File: config.mk
export PLATFORM = ihp-sg13g2
export DESIGN_NAME = regfile_wb_arbiter
export DESIGN_NICKNAME = d
export VERILOG_FILES = /design/src/rtl/regfile_wb_arbiter.sv
export SDC_FILE = /design/constraint.sdc
export NUM_CORES = 1
export LEC_CHECK = 0
export BUFFER_PORTS_ARGS = -buffer_cell sg13g2_buf_2
export CAP_MARGIN = 20
export CORE_ASPECT_RATIO = 0.5
export CORE_MARGIN = 24
export CORE_UTILIZATION = 58
export CTS_CLUSTER_DIAMETER = 40
export DETAILED_ROUTE_END_ITERATION = 8
export GPL_ROUTABILITY_DRIVEN = 0
export GPL_TIMING_DRIVEN = 0
export PLACE_DENSITY = 0.87
export SLEW_MARGIN = 40
export SYNTH_ARGS = -nofsm -noshare
export SYNTH_HDL_FRONTEND = slang
export SYNTH_SLANG_ARGS = --single-unit
File: constraint.sdc
create_clock -name clk -period 1.7 [get_ports clk]
set_clock_uncertainty 0.05 [all_clocks]
set_input_delay 0.255 -clock clk [delete_from_list [all_inputs] [get_ports clk]]
set_output_delay 0.255 -clock clk [all_outputs]
set_load 0.005 [all_outputs]
File: src/rtl/regfile_wb_arbiter.sv
// Round-robin arbiter sharing the register file write port between the writeback
// pipeline (requester 0) and a long-latency unit (requester 1), with a pending-write mask.
`timescale 1ns/1ps

module regfile_wb_arbiter #(
    parameter int XLEN = 32,
    parameter int NREG = 32
) (
    input  logic                     clk,
    input  logic                     rst_n,
    input  logic                     req0_valid,
    output logic                     req0_ready,
    input  logic [$clog2(NREG)-1:0]  req0_rd,
    input  logic [XLEN-1:0]          req0_data,
    input  logic                     req1_valid,
    output logic                     req1_ready,
    input  logic [$clog2(NREG)-1:0]  req1_rd,
    input  logic [XLEN-1:0]          req1_data,
    output logic                     wb_we,
    output logic [$clog2(NREG)-1:0]  wb_rd,
    output logic [XLEN-1:0]          wb_data,
    output logic [NREG-1:0]          pend_mask
);

    localparam int RD_W = $clog2(NREG);

    logic [1:0]      valid_in;
    logic [RD_W-1:0] rd_in   [2];
    logic [XLEN-1:0] data_in [2];

    logic [1:0]      slot_full_p0;
    logic [RD_W-1:0] slot_rd_p0   [2];
    logic [XLEN-1:0] slot_data_p0 [2];
    logic            rr_last_p0;

    logic [1:0]      gnt;
    logic [1:0]      ready;
    logic [1:0]      accept;
    logic [1:0]      load;

    function automatic logic [NREG-1:0] rd_onehot(input logic [RD_W-1:0] rd);
        logic [NREG-1:0] m;
        m     = '0;
        m[rd] = 1'b1;
        return m;
    endfunction

    assign valid_in   = {req1_valid, req0_valid};
    assign rd_in[0]   = req0_rd;
    assign rd_in[1]   = req1_rd;
    assign data_in[0] = req0_data;
    assign data_in[1] = req1_data;

    // Grant depends only on slot state, so ready never depends on valid.
    always_comb begin
        gnt = 2'b00;
        case (slot_full_p0)
            2'b01:   gnt = 2'b01;
            2'b10:   gnt = 2'b10;
            2'b11:   gnt = rr_last_p0 ? 2'b01 : 2'b10;
            default: gnt = 2'b00;
        endcase
    end

    assign ready      = ~slot_full_p0 | gnt;
    assign accept     = valid_in & ready;
    assign req0_ready = ready[0];
    assign req1_ready = ready[1];

    always_comb begin
        load = 2'b00;
        for (int i = 0; i < 2; i++) begin
            load[i] = accept[i] && (rd_in[i] != '0);
        end
    end

    // Stage p0: holding slots and round-robin pointer (x0 writes are dropped here).
    always_ff @(posedge clk or negedge rst_n) begin
        if (!rst_n) begin
            slot_full_p0 <= 2'b00;
            rr_last_p0   <= 1'b1;
        end else begin
            for (int i = 0; i < 2; i++) begin
                if (load[i]) begin
                    slot_full_p0[i] <= 1'b1;
                end else if (gnt[i]) begin
                    slot_full_p0[i] <= 1'b0;
                end
            end
            if (&slot_full_p0) begin
                rr_last_p0 <= gnt[1];
            end
        end
    end

    always_ff @(posedge clk) begin
        for (int i = 0; i < 2; i++) begin
            if (load[i]) begin
                slot_rd_p0[i]   <= rd_in[i];
                slot_data_p0[i] <= data_in[i];
            end
        end
    end

    // Stage p1: registered write port into the register file.
    always_ff @(posedge clk or negedge rst_n) begin
        if (!rst_n) begin
            wb_we   <= 1'b0;
            wb_rd   <= '0;
            wb_data <= '0;
        end else begin
            wb_we <= |gnt;
            if (gnt[0]) begin
                wb_rd   <= slot_rd_p0[0];
                wb_data <= slot_data_p0[0];
            end else if (gnt[1]) begin
                wb_rd   <= slot_rd_p0[1];
                wb_data <= slot_data_p0[1];
            end
        end
    end

    always_comb begin
        pend_mask = '0;
        for (int i = 0; i < 2; i++) begin
            if (slot_full_p0[i]) begin
                pend_mask = pend_mask | rd_onehot(slot_rd_p0[i]);
            end
        end
        if (wb_we) begin
            pend_mask = pend_mask | rd_onehot(wb_rd);
        end
        pend_mask[0] = 1'b0;
    end

endmodule

# Word-level counts from Yosys, hierarchy flattened
# Memory sizes are Yosys's and may differ from the RTL's.
# Cells that the tools add are included.
# word_totals
register_bits	41
n_memories	2
inputBits	78
mem_bits_rw	74
latch_bits	0
romBits	0
# op_classes
eq_ne	3
n_lt_le_gt_ge	6
add_sub_neg	0
bitwise_logic	5
n_mul	0
mux	23
div_mod_pow	0
shifts	0
n_reduce_logical	12
# memory_table
memory	words	width	read_ports	rd_ports_with_merged_regs	write_ports	line_no	rtl
slot_data_p0	2	32	2	0	2	33	logic [XLEN-1:0] slot_data_p0 [2];
slot_rd_p0	2	5	2	0	2	32	logic [RD_W-1:0] slot_rd_p0 [2];
# op_table
operator	count
two-way mux 32 bit	5
bitwise OR 32 bit	2
less-than comparator 5 x 6 -> 1 bit (second input constant)	3
demux 1 bit (select 5 bit)	3
greater-or-equal comparator 5 x 1 -> 1 bit (second input constant)	3
two-way mux 1 bit	11
two-way mux 5 bit	2
nonzero test 5 bit	2
case mux 2 bit (3 select lines)	1
nonzero test 2 bit	3
logical AND 1 bit	5
== test 2 bit (second input constant)	2
bitwise AND 2 bit	1
== test 2 x 1 -> 1 bit (second input constant)	1
two-way mux 2 bit	1
inverter 2 bit	1
bitwise OR 2 bit	1
AND reduction 2 bit	1
OR reduction 2 bit	1

# Depth between registers and ports, before layout
# Gate-level depths: netlist of run 1.
# An unclocked memory read counts as a cell.
# logic_depth
depth_word	10
depth_mapped	8

# Least setup slack after synthesis of run 1
# No wires, ideal clock.
# synth_timing
path_kind	input-to-reg
startpoint	input req0_rd[3]
endpoint	memory slot_data_p0[0][10]
stages	6
required_time_ns	1.528
path_buffers	2
arrival_time_ns	0.940
setup_time_ns	0.122
slack_ns	0.588
path_cell_list	nor4_2 -> nor2b_1 -> nand3b_1 -> buf_8 -> buf_16 -> mux2_1
# synth_rtl
element	line_no	rtl
from (decl)	13	input logic [$clog2(NREG)-1:0] req0_rd,
to (decl)	33	

# Worst setup path in the final report of run 1
# layout_timing
startpoint	register wb_we
endpoint	output pend_mask[28]
# layout_via
elab_chain_cells	1
# layout_rtl
element	line_no	rtl
from (decl)	19	output logic wb_we,
from (signal assigned)	112	wb_we <= |gnt;
two-way mux 32 bit	130	if (wb_we) begin
to (decl)	22	output logic [NREG-1:0] pend_mask
# Every way passes these cells.

==> impl_metrics.json, run 1 <==
{
  "core-area_sq_um": 16900,
  "die_h_microns": 142,
  "hold_buffers": 0,
  "netlist_area_sq_um": 10200,
  "std_cell_rows": 24,
  "synth_seq_cells": 115,
  "holdCritStartpoint": "req0_data[11]",
  "critical_path_class": "reg -> out",
  "slew_headroom_pct": 88.9,
  "htree_levels": 5,
  "min_path_cells": 2,
  "final.setup.tns_ps": -0.530,
  "worst_hold_class": "in -> reg",
  "detail-route-antenna-nets": 0,
  "worst_slew_pin_slew_ps": 279,
  "drc": 0,
  "port-buffer-count": 148,
  "cap_viol_max_count": 0,
  "grt_pass1_wl_microns": 37300,
  "fin_crit_ps": 1700,
  "final_max_slew_viol_count": 0,
  "regToRegEndpoint": "slot_data_p0[0][57]",
  "vias": 4979,
  "ctsLongestPathBuffers": 3,
  "post-synth-top-area-cell": "sg13g2_dfrbpq_1",
  "violated_checks": "fanout limit, setup timing",
  "slowest_delay_ps": 240,
  "setup_violations": 1,
  "cellLeakagePower_uw": 0.322,
  "power_density_nw_per_um2": 839,
  "route.detailed.wl_per_inst_microns": 31.5,
  "dominantRegCellSynth": "sg13g2_dfrbpq_1",
  "nets": 899,
  "antenna_found_initial": 0,
  "setup.worst_path.end_class": "primary output",
  "syn_to_layout_area_delta_pct": 38.4,
  "timing.reg2reg.worst_path_depth": 10,
  "worst_path_max_delay_cell": "sg13g2_nor2b_2",
  "num_antenna_cells": 0,
  "metal3WireLength_microns": 10800,
  "grt_util_all_layers_pct": 9.96,
  "drt_first_iter_violations": 424,
  "finish.cell_count_without_fillers": 832,
  "initial_utilization_pct": 60.0,
  "insertion_delay_ps": 360,
  "peakVddDrop_mv": 18.0,
  "crit_path_cell_trace": "nor2b_1 > nor2b_2 > nand4_1 > nand3_1 > buf_2",
  "postLayoutCellArea_sq_um": 14100,
  "chipWidth_microns": 235,
  "numClockSinks": 115,
  "floorplan.io_pins": 150,
  "ys.warnings.count": 1,
  "fanout_violations": 1,
  "synth.yosys.seq_area_share_pct": 55.5,
  "drt_pass1_iterations": 5,
  "well_tap_count": 0,
  "placed_area_sq_um": 12300,
  "post_synth_num_cell_types": 31,
  "synth_area_per_cell_sq_um": 19.8,
  "reg2reg_slack_ps": 80,
  "worstHoldEndpoint": "slot_data_p0[0][11]",
  "via_count_of_the_first_global_routing_pass": 4950,
  "floorplan.die_area_sq_um": 33300,
  "cts_buffers": 49,
  "tritoncts": "built",
  "outcome": "finished, violations left",
  "placement.setup.worst_slack_ps": -297,
  "grt.overflow.total": 0,
  "grt_max_degree": 17,
  "worstPathMaxFanout": 7,
  "drive_gt1_share_pct": 31.9,
  "detailed_place_hpwl_microns": 18700,
  "detailed_routed_wire_length_on_metal4_microns": 1470,
  "timing.fmax_mhz": 588,
  "timing.rr.start": "slot_full_p0[0]",
  "buffer_type_at_the_clock_tree_root": "sg13g2_buf_8",
  "critPathArrivalTime_ps": 1400,
  "metal2_wl_microns": 13900,
  "setup_ws_ps": -0.530,
  "ys_top_cells_by_area": "sg13g2_dfrbpq_1 55%, sg13g2_mux2_1 12%, sg13g2_a22oi_1 6.5%",
  "viasPerCell": 5.98,
  "final-hold-violation-count": 0,
  "num-fill-cells": 579,
  "total_routed_wirelength_microns": 26200,
  "post-synth-top-count-cell": "sg13g2_dfrbpq_1",
  "period_share_pct": 100,
  "area_share_of_the_leading_cell_type_in_the_synthesized_netlist_pct": 55.5,
  "worst-endpoint-required_ps": 1390,
  "synth_top_cells_by_count": "115 x sg13g2_dfrbpq_1, 65 x sg13g2_mux2_1, 61 x sg13g2_a22oi_1",
  "path_clk_slew_ps": 20,
  "worst_setup_path_start_kind": "flop",
  "netlist_instances": 513,
  "dpl.cell_count": 768
}
worst max-delay path by stage:
| stage | endpoint | startpoint |
|---|---|---|
| finish | pend_mask[28] | wb_we |
| floorplan | pend_mask[28] | slot_full_p0[0] |
| detailed placement | slot_data_p0[0][28] | slot_full_p0[1] |
| CTS | pend_mask[31] | slot_full_p0[1] |
| global route | pend_mask[28] | wb_we |
| global placement | pend_mask[29] | slot_full_p0[1] |
area by class of cell:
cell class                 instances  area [sq um]  area share (%)
timing repair buffer             186          1710            12.1
inverter                          50           276            1.96
sequential                       115          5640            40.1
tie                               75           544            3.87
clock inverter                    13          70.8           0.504
multi-input combinational        303          3610            25.7
buffer                            41           702            5.00
clock buffer                      49          1500            10.7
stage by stage:
stage	hold WS, ps	utilization, %	total power (uW)
2_1_floorplan	228	-	6570
3_3_place_gp	232	71.0	7500
3_5_place_dp	239	72.5	7700
4_1_cts	12.8	82.2	11700
5_1_grt	9.01	83.0	12200
6_report	33.4	83.0	11800
power by group:
| part | switching [uW] | total, uW | internal (uW) |
|---|---|---|---|
| registers | 349 | 5190 | 4840 |
| logic | 1380 | 2690 | 1310 |
| clock network | 1110 | 3920 | 2810 |
| total | 2840 | 11800 | 8950 |
cells by family after synthesis:
kind of cell / count (synthesis) / synth area share (%)
flops: 115 / 55.5
other cells: 2 / 0.143
simple gates: 120 / 10.6
compound gates: 110 / 11.1
xor+xnor: 1 / 0.143
mux: 72 / 13.0
buf+inv: 93 / 9.52
flip-flops by register name, summed over array words and instances (netlist names):
name	flops
wb_data	32
slot_data_p0	64
slot_full_p0	2
wb_we	1
rr_last_p0	1
slot_rd_p0	10
wb_rd	5
critical path, delay by kind of cell (launching register included):
kind                   cells  cell delay [ps]
AND/OR/NAND/NOR            4              730
flip-flops                 1              210
buffers and inverters      1              100
per-layer routing:
| layer | track usage (%) | part of all wire, % | up-vias |
|---|---|---|---|
| Metal3 | 14.7 | 41 | 235 |
| Metal1 | - | - | 2434 |
| Metal2 | 26.6 | 53 | 2305 |
| Metal5 | 0 | 0.17 | - |
| Metal4 | 0 | 5.6 | 5 |
repair_timing:
action / 4_1_cts / 5_1_grt
pin swaps: 0 / 4
resized for setup: 16 / 21
setup endpoints to repair: 81 / 55
setup buffers: 1 / 3
placed cells by master, fill, tap and decap left out, drive strengths merged:
cell / instances
a22oi: 61
tiehi: 74
tielo: 1
nand3: 8
nor2b: 10
and2: 13
a21o: 2
nor2: 4
o21ai: 45
nand3b: 2
nor3: 9
nand2b: 4
xnor2: 1
nand4: 12
and3: 9
buf: 276
a221oi: 2
nand2: 46
mux2: 72
inv: 63
or2: 1
nor4: 2
dfrbpq: 115
Note: power is estimated with default switching activity, not from simulation.
==> inputs of run 2 (changes only) <==
--- a/config.mk
+++ b/config.mk
@@ -15,6 +15,8 @@
 export GPL_ROUTABILITY_DRIVEN = 0
 export GPL_TIMING_DRIVEN = 0
 export PLACE_DENSITY = 0.87
+export REMOVE_ABC_BUFFERS = 1
+export SETUP_SLACK_MARGIN = 0.1
 export SLEW_MARGIN = 40
 export SYNTH_ARGS = -nofsm -noshare
 export SYNTH_HDL_FRONTEND = slang
==> run 2 against run 1 <==
The run ends with fanout limit unresolved. Combinational power shrank 9.7%. Flip-flop and latch count did not move. Worst setup slack gained 110 ps. Register-to-register slack better by 130 ps. Critical path depth up 2. Via count is 2.7% lower. Sequential share of layout area grew 1.5 points. Die area is the same. Power is 2.0% lower. Core utilization decreased by 3.0 points. Sequential power is essentially flat. Critical endpoint is now pend_mask[22]. Largest cell class unchanged.
==> impl_metrics.json, run 2 (synthesis gave the netlist of run 1 again) <==
{
  "num_antenna_cells": 0,
  "dpl.cell_count": 738,
  "largestRegisters": "slot_data_p0 (64), wb_data (32), slot_rd_p0 (10)",
  "drt_first_iter_violations": 323,
  "numClockSinks": 115,
  "floorplan.io_pins": 150,
  "drt_pass1_iterations": 4,
  "finish.cell_count_without_fillers": 806,
  "peakVddDrop_mv": 12.3,
  "antenna_found_initial": 0,
  "fin_crit_ps": 1590,
  "timing.hold.ws_ps": 34.9,
  "cts_buffers": 49,
  "viasPerCell": 6.01,
  "grt_max_degree": 17,
  "floorplan.die_area_sq_um": 33300,
  "slew_headroom_pct": 88.9,
  "nets": 873,
  "cap_viol_max_count": 0,
  "outcome": "finished, violations left",
  "route.detailed.wl_per_inst_microns": 31.4,
  "chipWidth_microns": 235,
  "regToRegEndpoint": "slot_data_p0[0][1]",
  "via_count_of_the_first_global_routing_pass": 4903,
  "detail-route-antenna-nets": 0,
  "worst_setup_path_start_kind": "flop",
  "ctsLongestPathBuffers": 3,
  "die_h_microns": 142,
  "core-area_sq_um": 16900,
  "htree_levels": 5,
  "registers.top_by_ff_count": "slot_data_p0",
  "port-buffer-count": 148,
  "vias": 4846,
  "worst_slew_pin_slew_ps": 279,
  "buffer_type_at_the_clock_tree_root": "sg13g2_buf_8",
  "timing.reg2reg.worst_path_depth": 7,
  "total_routed_wirelength_microns": 25300,
  "timing.fmax_mhz": 629,
  "report.power.total_uw": 11600,
  "setup.worst_path.end_class": "primary output",
  "drive_gt1_share_pct": 32.3,
  "period_share_pct": 93.5,
  "grt_util_all_layers_pct": 9.92,
  "grt.overflow.total": 0,
  "worstSetupStartpoint": "wb_rd[4]",
  "final-hold-violation-count": 0,
  "drc": 0,
  "setup.worst_path.end": "pend_mask[22]",
  "path_clk_slew_ps": 20,
  "cellLeakagePower_uw": 0.335,
  "tritoncts": "built",
  "critical_path_class": "reg -> out",
  "layout_common_cells": "165 x sg13g2_buf_2, 113 x sg13g2_dfrbpq_1, 74 x sg13g2_tiehi",
  "setup_violations": 0,
  "fanout_violations": 1,
  "worstPathMaxFanout": 8,
  "detailed_place_hpwl_microns": 18500,
  "insertion_delay_ps": 360,
  "hold_buffers": 0,
  "timing.rr.start": "slot_full_p0[1]",
  "initial_utilization_pct": 60.0,
  "critPathArrivalTime_ps": 1280,
  "worst_hold_class": "in -> reg",
  "worst-endpoint-required_ps": 1390,
  "power_density_nw_per_um2": 854,
  "grt_pass1_wl_microns": 37000,
  "std_cell_rows": 24,
  "violated_checks": "fanout limit",
  "final_max_slew_viol_count": 0,
  "layout.cells.most_common": "sg13g2_buf_2",
  "reg2reg_slack_ps": 210,
  "well_tap_count": 0,
  "largest_register_ffs": 64,
  "rsz0062_at_grt": "yes",
  "syn_to_layout_area_delta_pct": 33.3
}
==> run 2: worst min path at each step <==
stage / start / to / slack [ps] / cells past startpoint
2_1_floorplan: slot_data_p0[0][32] / wb_data[0] / 230 / 2
3_3_place_gp: slot_data_p0[0][56] / wb_data[24] / 230 / 2
3_5_place_dp: slot_data_p0[0][37] / wb_data[5] / 240 / 2
4_1_cts: req0_data[9] / slot_data_p0[0][9] / 10 / 2
5_1_grt: req1_data[4] / slot_data_p0[0][36] / 2 / 2
6_report: req1_data[11] / slot_data_p0[0][43] / 30 / 2
==> run 2: worst max-delay path, stage by stage, from the launching register on <==
cell and delay [ps]:
sg13g2_dfrbpq_1 160, sg13g2_buf_1 140, sg13g2_buf_8 120, sg13g2_inv_1 40, sg13g2_nor3_2 170, sg13g2_a22oi_1 140, sg13g2_nand2_1 80, sg13g2_buf_2 90
==> run 2: timing repair <==
action / 4_1_cts / 5_1_grt
resized for setup: 25 / 35
endpoints found under the setup margin: 72 / 102
pin swaps: 1 / 6
setup buffers: 3 / 3
==> run 2: area by class of cell <==
cell class | instances | area [sq um]
Sequential cell | 115 | 5640
Multi-Input combinational cell | 303 | 3620
Fill cell | 651 | 3400
Timing Repair Buffer | 201 | 1880
Clock buffer | 49 | 1500
Tie cell | 75 | 544
Inverter | 50 | 276
Clock inverter | 13 | 70.8
==> run 2: routing by layer <==
layer,vias up,GRT usage (%),routed length [microns],share of wire [%]
Metal1,2384,-,-,-
Metal2,2211,27.3,14000,55
Metal3,245,13.7,9650,38
Metal4,6,0.417,1580,6.2
Metal5,-,0,38,0.15
==> run 2: power breakdown <==
part	internal (uW)	switching, uW
sequential	4840	371
clock	2800	1100
combinational	1140	1290
==> run 2: stage by stage <==
stage / utilization [%] / setup WS, ps / TNS [ps] / instance area, sq um
4_1_cts: 78.9 / 101 / 0 / 13400
6_report: 79.9 / 111 / 0 / 13500
2_1_floorplan: - / -406 / -25010 / 9990
3_3_place_gp: 66.9 / -1200 / -103350 / 11300
5_1_grt: 79.9 / 7.74 / 0 / 13500
3_5_place_dp: 68.9 / -63.4 / -423 / 11700
==> inputs of run 3 (changes only) <==
--- a/config.mk
+++ b/config.mk
@@ -9,12 +9,12 @@
 export CAP_MARGIN = 20
 export CORE_ASPECT_RATIO = 0.5
 export CORE_MARGIN = 24
-export CORE_UTILIZATION = 58
+export CORE_UTILIZATION = 54
 export CTS_CLUSTER_DIAMETER = 40
 export DETAILED_ROUTE_END_ITERATION = 8
 export GPL_ROUTABILITY_DRIVEN = 0
 export GPL_TIMING_DRIVEN = 0
-export PLACE_DENSITY = 0.87
+export PLACE_DENSITY = 0.82
 export REMOVE_ABC_BUFFERS = 1
 export SETUP_SLACK_MARGIN = 0.1
 export SLEW_MARGIN = 40
==> constraint.sdc (replaced) <==
create_clock -name clk -period 1.5 [get_ports clk]
set_clock_uncertainty 0.05 [all_clocks]
set_input_delay 0.225 -clock clk [delete_from_list [all_inputs] [get_ports clk]]
set_output_delay 0.225 -clock clk [all_outputs]
set_load 0.005 [all_outputs]
==> run 3 against run 2 <==
The run ends with fanout limit, setup timing unresolved. Worst hold slack worse by 22 ps. Register-to-register slack worse by 80 ps. Sequential power up 14%. Via count up 16%. Non-clock buffer count up 96. Count of clock-buffer cells in the layout unchanged. Die area up 5.4%.
==> impl_metrics.json, run 3 (synthesis gave the netlist of run 1 again) <==
{
  "reg2reg_slack_ps": 130,
  "die_h_microns": 145,
  "setup_violations": 7,
  "worst-endpoint-required_ps": 1220,
  "crit_path_cell_trace": "nor2b_2 > nor2b_2 > buf_1 > nand4_1 > nand3_1 > buf_2",
  "timing.hold.ws_ps": 12.6,
  "report.power.total_uw": 14100,
  "numClockSinks": 115,
  "placement.setup.worst_slack_ps": -381,
  "grt_pass1_wl_microns": 40600,
  "critical_path.top_delay_family": "simple AND/OR/NAND/NOR gates",
  "worst_path_max_delay_cell": "sg13g2_dfrbpq_2",
  "layout_common_cells": "166 x sg13g2_buf_2, 99 x sg13g2_dfrbpq_1, 74 x sg13g2_tiehi",
  "final_core_util_pct": 83.1,
  "path_clk_slew_ps": 30,
  "violated_checks": "fanout limit, setup timing",
  "metal4_usage_pct": 0.864,
  "timing.fmax_mhz": 639,
  "std_cell_rows": 25,
  "power_density_nw_per_um2": 926,
  "detailed_place_hpwl_microns": 18700,
  "chipWidth_microns": 242,
  "period_share_pct": 104,
  "initial_utilization_pct": 55.4,
  "fanout_violations": 1,
  "critical_path_buf_inv_count": 2,
  "num-fill-cells": 575,
  "setup_ws_ps": -64.6,
  "viasPerCell": 6.22,
  "slew_headroom_pct": 88.6,
  "final_max_slew_viol_count": 0,
  "ctsLongestPathBuffers": 3,
  "grt_util_metal3_pct": 13.9,
  "grt_util_metal2_pct": 27.3,
  "well_tap_count": 0,
  "cellLeakagePower_uw": 0.371,
  "worstHoldEndpoint": "slot_data_p0[0][16]",
  "rsz0062_at_grt": "yes",
  "outcome": "finished, violations left",
  "layout.cells.most_common": "sg13g2_buf_2",
  "buffer_type_at_the_clock_tree_root": "sg13g2_buf_8",
  "critPathArrivalTime_ps": 1290,
  "cap_viol_max_count": 0,
  "critical_path_class": "reg -> out",
  "fin_crit_ps": 1560,
  "worst_slew_pin_slew_ps": 286,
  "final-hold-violation-count": 0,
  "floorplan.die_area_sq_um": 35100,
  "holdCritStartpoint": "req0_data[16]",
  "registers.top_by_ff_count": "slot_data_p0",
  "antenna_found_initial": 0,
  "core-area_sq_um": 18300,
  "setup.worst_path.end_class": "primary output",
  "htree_levels": 5,
  "largest_register_ffs": 64,
  "min_path_cells": 2,
  "grt.overflow.total": 0,
  "detail-route-antenna-nets": 0,
  "slowest_delay_ps": 200,
  "peakVddDrop_mv": 24.9,
  "regToRegEndpoint": "wb_data[23]",
  "total_routed_wirelength_microns": 30200,
  "drc": 0,
  "crit_top_cell": "sg13g2_nor2b_2",
  "drt_pass1_iterations": 5,
  "drive_gt1_share_pct": 37.6,
  "grt_max_degree": 17,
  "grt_util_all_layers_pct": 10.1,
  "syn_to_layout_area_delta_pct": 49.9,
  "gr-max-usage-layer": "Metal2",
  "num_antenna_cells": 0,
  "tritoncts": "built",
  "floorplan.io_pins": 150,
  "timing.reg2reg.worst_path_depth": 9,
  "cts_buffers": 49,
  "worst_hold_class": "in -> reg",
  "drt_first_iter_violations": 566,
  "route.detailed.wl_per_inst_microns": 33.5,
  "insertion_delay_ps": 360,
  "timing.rr.start": "slot_full_p0[1]",
  "via_count_of_the_first_global_routing_pass": 5282,
  "nets": 969,
  "port-buffer-count": 148,
  "worstPathMaxFanout": 3,
  "worst_setup_path_start_kind": "flop",
  "vias": 5613,
  "largestRegisters": "slot_data_p0 (64), wb_data (32), slot_rd_p0 (10)"
}
## run 3: metrics by stage
| stage | cell area [sq um] | setup TNS, ps | cells |
|---|---|---|---|
| floorplan | 9990 | -40840 | 543 |
| global placement | 11300 | -124120 | 691 |
| detailed placement | 11700 | -8310 | 739 |
| CTS | 14300 | 0 | 854 |
| global route | 15200 | -885 | 902 |
| finish | 15200 | -161 | 902 |
## run 3: layout make-up
class,count,area (sq um),area share [%]
clock inverters,13,70.8,0.465
flip-flops and latches,115,5660,37.2
inverters,50,305,2.00
repair buffers,297,3440,22.6
tie cells,75,544,3.57
multi-input cells,303,3700,24.3
clock buffers,49,1500,9.88
## run 3: how the worst max path moves through the flow
stage	to	cells after the start	slack, ps	startpoint
2_1_floorplan	slot_data_p0[0][32]	4	-610	slot_full_p0[1]
6_report	pend_mask[28]	6	-60	wb_we
4_1_cts	pend_mask[20]	6	40	slot_full_p0[1]
3_3_place_gp	slot_data_p0[0][63]	4	-1380	slot_full_p0[1]
5_1_grt	pend_mask[28]	6	-100	wb_we
3_5_place_dp	slot_data_p0[0][28]	7	-380	slot_full_p0[1]
## run 3: where the power goes
part | total (uW) | switching [uW] | internal, uW
clock | 4460 | 1280 | 3180
sequential | 5950 | 436 | 5510
combinational | 3690 | 1780 | 1910
## run 3: metal layers
metal / wire length, microns / vias to the layer above
Metal2: 15900 / 2636
Metal4: 3060 / 16
Metal5: 63 / -
Metal3: 11200 / 376
Metal1: - / 2585
## run 3: repair_timing
action / 4_1_cts / 5_1_grt
endpoints found under the hold margin: 15 / 18
hold buffers: 15 / 18
pin swaps: 38 / 41
endpoints found under the setup margin: 127 / 107
resized for setup: 111 / 68
setup buffers: 38 / 30
